==> src/rtl/decoder_proj_pkg.sv <==
// Shared constants for the registered hex decoder: io_in field positions,
// output widths and the gfedcba seven-segment table.
package decoder_proj_pkg;

  localparam int IO_W     = 7;
  localparam int CODE_W   = 4;
  localparam int DEC_W    = 16;
  localparam int SEG_W    = 7;

  localparam int IDX_CODE_LSB = 0;
  localparam int IDX_CODE_MSB = 3;
  localparam int IDX_ENABLE   = 4;
  localparam int IDX_HOLD     = 5;
  localparam int IDX_INVERT   = 6;

  // Segment bit 0 is 'a', bit 6 is 'g'.
  localparam logic [SEG_W-1:0] SEG_TABLE [16] = '{
    7'h3F, 7'h06, 7'h5B, 7'h4F, 7'h66, 7'h6D, 7'h7D, 7'h07,
    7'h7F, 7'h6F, 7'h77, 7'h7C, 7'h39, 7'h5E, 7'h79, 7'h71
  };

endpackage

==> src/rtl/decoder_proj_formal_hex_to_7seg.sv <==
// Combinational hex digit to seven-segment pattern lookup (gfedcba order).
module hex_to_7seg
  import decoder_proj_pkg::*;
(
  input  logic [CODE_W-1:0] code,
  output logic [SEG_W-1:0]  seg
);

  assign seg = SEG_TABLE[code];

endmodule

==> src/rtl/decoder_proj_formal.sv <==
// Registered one-hot and seven-segment decoder with hold and output polarity.
// Define DECODER_PROJ_FORMAL_EN to compile in embedded assertions and covers.
module decoder_proj_formal
  import decoder_proj_pkg::*;
(
  input  logic             wb_clk_i,
  input  logic             wb_rst_i,
  input  logic [IO_W-1:0]  io_in,
  output logic [DEC_W-1:0] dec_out,
  output logic [SEG_W-1:0] seg_out,
  output logic             valid
);

  logic [CODE_W-1:0] code;
  logic              enable;
  logic              hold;
  logic              invert;
  logic [SEG_W-1:0]  seg_lut;

  // True-polarity decode is stored; the registered invert bit is applied at
  // the output so polarity and data always change on the same edge.
  logic [DEC_W-1:0]  dec_q;
  logic [SEG_W-1:0]  seg_q;
  logic              valid_q;
  logic              inv_q;

  assign code   = io_in[IDX_CODE_MSB:IDX_CODE_LSB];
  assign enable = io_in[IDX_ENABLE];
  assign hold   = io_in[IDX_HOLD];
  assign invert = io_in[IDX_INVERT];

  hex_to_7seg u_hex_to_7seg (
    .code (code),
    .seg  (seg_lut)
  );

  always_ff @(posedge wb_clk_i) begin
    if (wb_rst_i) begin
      dec_q   <= '0;
      seg_q   <= '0;
      valid_q <= 1'b0;
      inv_q   <= 1'b0;
    end else if (!hold) begin
      inv_q <= invert;
      if (enable) begin
        dec_q   <= DEC_W'(1) << code;
        seg_q   <= seg_lut;
        valid_q <= 1'b1;
      end else begin
        dec_q   <= '0;
        seg_q   <= '0;
        valid_q <= 1'b0;
      end
    end
  end

  assign dec_out = dec_q ^ {DEC_W{inv_q}};
  assign seg_out = seg_q ^ {SEG_W{inv_q}};
  assign valid   = valid_q;

`ifdef DECODER_PROJ_FORMAL_EN
  logic [CODE_W-1:0] code_q;

  always_ff @(posedge wb_clk_i) begin
    if (wb_rst_i) begin
      code_q <= '0;
    end else if (!hold && enable) begin
      code_q <= code;
    end
  end

  a_one_hot_cold: assert property (@(posedge wb_clk_i)
    valid |-> $onehot(dec_out ^ {DEC_W{inv_q}}));

  a_seg_match: assert property (@(posedge wb_clk_i)
    valid |-> (seg_out == (SEG_TABLE[code_q] ^ {SEG_W{inv_q}})));

  a_reset_zero: assert property (@(posedge wb_clk_i)
    wb_rst_i |=> (dec_out == '0 && seg_out == '0 && !valid));

  for (genvar c = 0; c < 16; c++) begin : g_cov_code
    for (genvar p = 0; p < 2; p++) begin : g_cov_pol
      c_code_pol: cover property (@(posedge wb_clk_i)
        valid && code_q == CODE_W'(c) && inv_q == 1'(p));
    end
  end
`endif

endmodule

==> config.mk <==
export PLATFORM = asap7
export DESIGN_NAME = decoder_proj_formal
export DESIGN_NICKNAME = d
export VERILOG_FILES = /design/src/rtl/decoder_proj_pkg.sv /design/src/rtl/decoder_proj_formal_hex_to_7seg.sv /design/src/rtl/decoder_proj_formal.sv
export SDC_FILE = /design/constraint.sdc
export NUM_CORES = 1
export LEC_CHECK = 0
export BUFFER_PORTS_ARGS = -buffer_cell BUFx3_ASAP7_75t_R
export CORE_AREA = 1 1 7.8 8
export CORNER = TC
export DETAILED_ROUTE_END_ITERATION = 8
export DIE_AREA = 0 0 8.8 9
export GPL_TIMING_DRIVEN = 0
export HOLD_SLACK_MARGIN = 8.0
export PLACE_DENSITY = 0.72
export SYNTH_ARGS = -nofsm -noshare
export SYNTH_HDL_FRONTEND = slang
export SYNTH_SLANG_ARGS = --single-unit
==> constraint.sdc <==
# times in ps, capacitances in fF
create_clock -name wb_clk_i -period 280 [get_ports wb_clk_i]
set_input_delay 42 -clock wb_clk_i [delete_from_list [all_inputs] [get_ports wb_clk_i]]
set_output_delay 42 -clock wb_clk_i [all_outputs]
set_load 5 [all_outputs]
==> results of run 1 <==
worst min-delay path by stage:
stage	start	endpoint	slack, ps
6_report	wb_rst_i	seg_q[2]$_SDFFE_PP0N_	11
5_1_grt	wb_rst_i	seg_q[2]$_SDFFE_PP0N_	9
4_1_cts	wb_rst_i	seg_q[2]$_SDFFE_PP0N_	11
3_5_place_dp	wb_rst_i	seg_q[2]$_SDFFE_PP0N_	58
3_3_place_gp	wb_rst_i	seg_q[2]$_SDFFE_PP0N_	57
2_1_floorplan	wb_rst_i	seg_q[2]$_SDFFE_PP0N_	37
per-stage QoR:
step / util [%] / instance area (µm²) / power [W] / hold WS (ps) / instances
floorplan: - / 22.0 / 0.000173 / 36.7 / 163
global placement: 57.2 / 26.1 / 0.000194 / 57.5 / 243
detailed placement: 57.2 / 26.1 / 0.000194 / 57.7 / 243
CTS: 58.1 / 26.5 / 0.000237 / 10.9 / 248
global route: 58.4 / 26.6 / 0.000243 / 9.38 / 248
finish: 58.4 / 26.6 / 0.000237 / 11.5 / 248
state kept, by name, summed over array words and instances, names as in the netlist:
name	cells
dec_q	16
inv_q	1
seg_q	7
valid	1
power groups by stage:
stage / registers (W) / logic, W / clock network (W)
final: 0.000110 / 0.0000806 / 0.0000460
after global routing: 0.000110 / 0.0000835 / 0.0000497
after CTS: 0.000110 / 0.0000804 / 0.0000469
after detailed placement: 0.000115 / 0.0000796 / 0
after global placement: 0.000115 / 0.0000790 / 0
after floorplan: 0.000115 / 0.0000581 / 0
worst max-delay path: cells and delay by family (launching register included):
kind,cells,cell delay (ps)
flip-flops,1,56
XOR/XNOR,1,36
buffers and inverters,3,78
placed cells by master (no fill, tap or decap), types with 2 or more instances in the layout:
| cell type | n |
|---|---|
| AND2x4 | 2 |
| OA211x2 | 5 |
| AND3x1 | 4 |
| INVx2 | 2 |
| XOR2x2 | 23 |
| INVx1 | 20 |
| BUFx6f | 5 |
| AO21x1 | 2 |
| OR2x2 | 3 |
| OAI22x1 | 4 |
| OR4x1 | 3 |
| NAND2x1 | 3 |
| DFFHQNx1 | 25 |
| AOI21x1 | 2 |
| AO32x1 | 11 |
| BUFx3 | 32 |
| OA21x2 | 4 |
| BUFx2 | 9 |
| OR3x1 | 5 |
| NOR2x1 | 3 |
| AND2x2 | 16 |
| AO22x1 | 2 |
Yosys cell counts (all sizes together), types with 2 or more instances:
| master | number |
|---|---|
| OAI22 | 4 |
| NOR2 | 3 |
| OA21 | 4 |
| AO21 | 2 |
| OA211 | 5 |
| AO22 | 2 |
| AND3 | 5 |
| XOR2 | 23 |
| BUF | 13 |
| OR3 | 5 |
| DFFHQN | 25 |
| OR4 | 3 |
| AO32 | 11 |
| OR2 | 3 |
| AND2 | 18 |
| NAND2 | 4 |
| AOI21 | 2 |
| INV | 23 |
cell type report:
cell class,count,area [µm²],share of cell area [%]
clock buffers,4,0.292,1.10
well taps,50,1.46,5.48
plain buffers,13,1.57,5.92
inverters,23,1.09,4.11
multi-input cells,102,12.2,45.8
flip-flops and latches,25,7.29,27.4
repair buffers,31,2.70,10.1
per-layer routing:
| layer | up-vias | global-route usage [%] |
|---|---|---|
| M7 | - | 0 |
| M6 | 0 | 0 |
| M5 | 0 | 2.64 |
| M4 | 20 | 2.24 |
| M3 | 88 | 13.6 |
| M2 | 820 | 14.4 |
| M1 | 621 | - |
repair_timing:
item	CTS	global route
endpoints found under the setup margin	20	20
hold buffers	1	0
cloned	0	0
endpoints found under the hold margin	3	0
gates resized for setup	3	4
cells by family (layout without fill, tap and decap cells):
group / count (synthesis) / in the layout
AOI/OAI and AO/OA: 34 / 34
xor gates and xnor gates: 24 / 24
adders and majority gates: 1 / 1
buffers and inverters: 36 / 71
DFF: 25 / 25
and+or+nand+nor: 43 / 43
==> out/qor.yml, run 1 <==
yosys:
  syn_avg_cell_area_um2: 0.135
  synth_cells: 163
  synth_ff_type: "DFFHQNx1"
  yosys_warnings: 1
  synthArstFlopShare_pct: 0
  synthAdderAreaFrac_pct: 0.597
  synth_compound_area_share_pct: 19.0
  synth_comb_area_leader: "compound AO/OA/AOI/OAI gates"
  yosysUniqueCellTypes: 35
  synth_area_um2: 22.0
  synth_top_cell_area_share_pct: 33.2
  synth_nets: 172
  synth-simple-area-share_pct: 18.4
  ys_top_cells_by_area: "DFFHQNx1 (33%), XOR2x2 (17%), AND2x2 (6.4%), AO32x1 (5.8%), INVx1 (4.0%)"
  ys_ff_latch: 25
  synth_xor_area_share_pct: 17.5
  yosysSeqAreaShare_pct: 33.2
  yosys.area.top_type: "DFFHQNx1"
pwr:
  ir_worst_vdd_mv: 2.16
  seqPwrFrac_pct: 46.5
  p_leak_nw: 24.2
  p_switching_w: 0.0000748
  swShare_pct: 31.6
  p_int_w: 0.000162
  combPwrFrac_pct: 34.1
  p_per_area_nw_per_um2: 8900
  p_clk_share_pct: 19.4
setup_path:
  crit_top_cell: "BUFx3"
  r2r_slack_ps: 148
  path_class: "flop to primary output"
  reg2reg_from: "inv_q$_SDFFE_PP0N_"
  r2r_cells: 3
  r2r-end: "inv_q$_SDFFE_PP0N_"
  max_stage_delay_ps: 56
  crit_path_start_kind: "flop"
  crit_slowest_cell: "DFFHQNx1"
  startpoint: "inv_q$_SDFFE_PP0N_"
  worstPathMaxFanout: 10
  end_kind: "primary output"
  worstPathCellList: "BUFx3 > BUFx6f > XOR2x2 > BUFx3"
  crit_required_ps: 238
  crit_end: "dec_out[3]"
  critPathArrivalTime_ps: 223
sta:
  min_period_ps: 265
  rsz0062_at_grt: "no"
  setup_ws_ps: 15.4
  finalSetupViolCount: 0
  worst_pin_slew_ps: 50.0
  worst_clock_skew_ps: 0
  slew_headroom_pct: 84.4
  finalHoldViolations: 0
  fin_crit_sh_pct: 94.5
  slew_violations: 0
  finalSetupTns_ps: 0
  max_freq_mhz: 3780
layout:
  fillers: 243
  drive_above_1_share_pct: 56.6
  syn2layout_area_growth_pct: 21.0
  num_antenna_cells: 0
  final_nets: 208
clock_tree:
  clock_path_buffers: 2
  cts_tree: "built"
  cts_buffers: 3
  post-cts-setup-buffer-count: 0
  cts.sinks: 25
  clkTransAtPathRegs_ps: 42
  root_buffer: "BUFx2"
  htreeDepth: 1
  clk-insertion-delay-late_ps: 49
drt:
  dr.pass1.iters: 2
  ant_nets: 0
  routed_wl_um: 413
  route.detailed.drc: 0
  wl_per_cell_um: 1.67
  wl_m3_um: 192
  vias: 1549
  drt_iter0_drc: 16
  top_layer: "M5"
  wirelength_m2_um: 162
  via_per_inst: 6.25
  dr_wl_m4_um: 40
floorplan:
  die_x_um: 8.80
  initial_core_util_pct: 48.3
  ios: 33
  num_rows: 25
  die_h_um: 9
  core_um2: 45.6
  dieArea_um2: 79.2
grt:
  grt_first_pass_wirelength_um: 673
  grt_pass1_vias: 1529
  grt_max_degree: 14
  grt_overflow_total: 0
  track_usage_pct: 6.75
place:
  gp_congestion: 0.481
  dp_hpwl_um: 315
  portBuffers: 30
  pre_cts_ws_ps: 51.7
job:
  maxCapViolCount: 0
outcome:
  status: "finished clean"
hold_path:
  whs_path_depth: 3
  hp-class: "input port to flop"
Note: power is estimated with default switching activity, not from simulation.
==> run 2: changes to the inputs <==
--- a/config.mk
+++ b/config.mk
@@ -6,13 +6,14 @@
 export NUM_CORES = 1
 export LEC_CHECK = 0
 export BUFFER_PORTS_ARGS = -buffer_cell BUFx3_ASAP7_75t_R
-export CORE_AREA = 1 1 7.8 8
+export CORE_AREA = 1 1 7.2 7.4
 export CORNER = TC
 export DETAILED_ROUTE_END_ITERATION = 8
-export DIE_AREA = 0 0 8.8 9
+export DIE_AREA = 0 0 8.2 8.4
 export GPL_TIMING_DRIVEN = 0
 export HOLD_SLACK_MARGIN = 8.0
-export PLACE_DENSITY = 0.72
+export PLACE_DENSITY = 0.84
+export SKIP_LAST_GASP = 1
 export SYNTH_ARGS = -nofsm -noshare
 export SYNTH_HDL_FRONTEND = slang
 export SYNTH_SLANG_ARGS = --single-unit
==> run 2 against run 1 <==
Die area is 13% lower; sequential cell count unchanged; critical path type unchanged; largest power group unchanged; final area down 0.49%; cell count is 1.6% lower; via count is 3.2% higher.
==> out/qor.yml, run 2 (synthesized netlist as in run 1, its figures left out) <==
clock_tree:
  cts_tree: "built"
  htreeDepth: 1
  cts_buffers: 3
  clk-insertion-delay-late_ps: 49
  clkTransAtPathRegs_ps: 42
  clock_path_buffers: 2
  root_buffer: "BUFx2"
  cts.sinks: 25
drt:
  dr_wl_m4_um: 38
  wirelength_m2_um: 153
  route.detailed.drc: 0
  drt_iter0_drc: 23
  vias: 1599
  ant_nets: 0
  dr.pass1.iters: 2
  wl_per_cell_um: 1.67
  via_per_inst: 6.55
  routed_wl_um: 407
  wl_m3_um: 194
floorplan:
  die_x_um: 8.20
  ios: 33
  initial_core_util_pct: 57.5
  core_um2: 38.2
  num_rows: 23
  dieArea_um2: 68.9
  die_h_um: 8.40
layout:
  drive_above_1_share_pct: 56.6
  syn2layout_area_growth_pct: 20.4
  final_common_cell: "BUFx3"
  final_nets: 208
  largest-register: "dec_q"
  largest_reg_flops: 16
  reg.largest.list: "dec_q x16, seg_q x7"
  final_cell_mix: "BUFx3 (31), DFFHQNx1 (25), XOR2x2 (23)"
  fillers: 185
  layout.cells.non_filler: 244
  num_antenna_cells: 0
pwr:
  p_leak_nw: 24.2
  p_per_area_nw_per_um2: 8940
  p_total_w: 0.000237
  ir_worst_vdd_mv: 3.23
setup_path:
  reg2reg_from: "inv_q$_SDFFE_PP0N_"
  end_kind: "primary output"
  crit_required_ps: 238
  worstPathMaxFanout: 10
  r2r_cells: 3
  crit_path_start_kind: "flop"
  path_class: "flop to primary output"
  r2r_slack_ps: 142
  r2r-end: "inv_q$_SDFFE_PP0N_"
  critPathArrivalTime_ps: 229
place:
  dp_hpwl_um: 311
  gp_congestion: 0.475
  place_inst: 239
  portBuffers: 30
hold_path:
  hold_path_end: "seg_q[2]$_SDFFE_PP0N_"
  hp-class: "input port to flop"
  min_from: "wb_rst_i"
  whs_path_depth: 3
grt:
  grt_pass1_vias: 1516
  grt_first_pass_wirelength_um: 677
  track_usage_pct: 7.59
  grt_max_degree: 14
  grt_overflow_total: 0
sta:
  min_period_ps: 271
  max_freq_mhz: 3690
  finalHoldViolations: 0
  rsz0062_at_grt: "no"
  finalSetupViolCount: 0
  worst_pin_slew_ps: 49.9
  finalSetupTns_ps: 0
  fin_crit_sh_pct: 96.7
  holdWs_ps: 11.2
  worst_clock_skew_ps: 0
  slew_violations: 0
  slew_headroom_pct: 84.4
job:
  maxCapViolCount: 0
outcome:
  status: "finished clean"
run 2: what timing repair did:
item                                   in CTS  in global routing
setup buffers                               0                  0
hold buffers                                1                  0
resized for setup                           2                  4
setup endpoints to repair                  20                 20
endpoints found under the hold margin       3                  0
run 2: area by class of cell:
| type | instances | area, µm² | share of cell area (%) |
|---|---|---|---|
| Multi-Input combinational cell | 102 | 12.2 | 46.1 |
| Sequential cell | 25 | 7.29 | 27.5 |
| Timing Repair Buffer | 31 | 2.70 | 10.2 |
| Buffer | 13 | 1.56 | 5.90 |
| Tap cell | 46 | 1.34 | 5.07 |
| Inverter | 23 | 1.09 | 4.13 |
| Clock buffer | 4 | 0.292 | 1.10 |
run 2: worst max-delay path by stage:
stage                       startpoint     endpoint  slack, ps  cells after the start
floorplan           inv_q$_SDFFE_PP0N_   dec_out[3]         77                      3
global placement    inv_q$_SDFFE_PP0N_   seg_out[5]         56                      4
detailed placement  inv_q$_SDFFE_PP0N_   seg_out[4]         55                      4
CTS                 inv_q$_SDFFE_PP0N_   seg_out[4]          3                      4
global route        inv_q$_SDFFE_PP0N_  dec_out[11]          2                      4
finish              inv_q$_SDFFE_PP0N_  dec_out[14]          9                      4
run 2: stage by stage:
step	setup slack (ps)	cell area [µm²]	utilization (%)
finish	9.16	26.5	69.2
global route	2.42	26.5	69.2
floorplan	76.6	22.0	-
global placement	55.9	26.0	67.9
CTS	2.62	26.3	68.9
detailed placement	54.6	26.0	67.9
run 2: report_power, final:
part	internal, W	switching [W]	total [W]
clock	0.0000146	0.0000315	0.0000461
sequential	0.000108	0.00000184	0.000110
combinational	0.0000388	0.0000417	0.0000805
run 2: worst max-delay path, stage by stage, from the launching register on:
cell      delay [ps]
DFFHQNx1          55
BUFx2             33
BUFx6f            30
XOR2x2            36
BUFx3             23
run 2: metal layers:
metal	track usage [%]	vias up	part of all wire (%)
M5	3.04	0	5.2
M7	0	-	0
M6	0	0	0
M1	-	621	-
M4	2.04	21	9.3
M3	15.4	114	48
M2	16.5	843	38
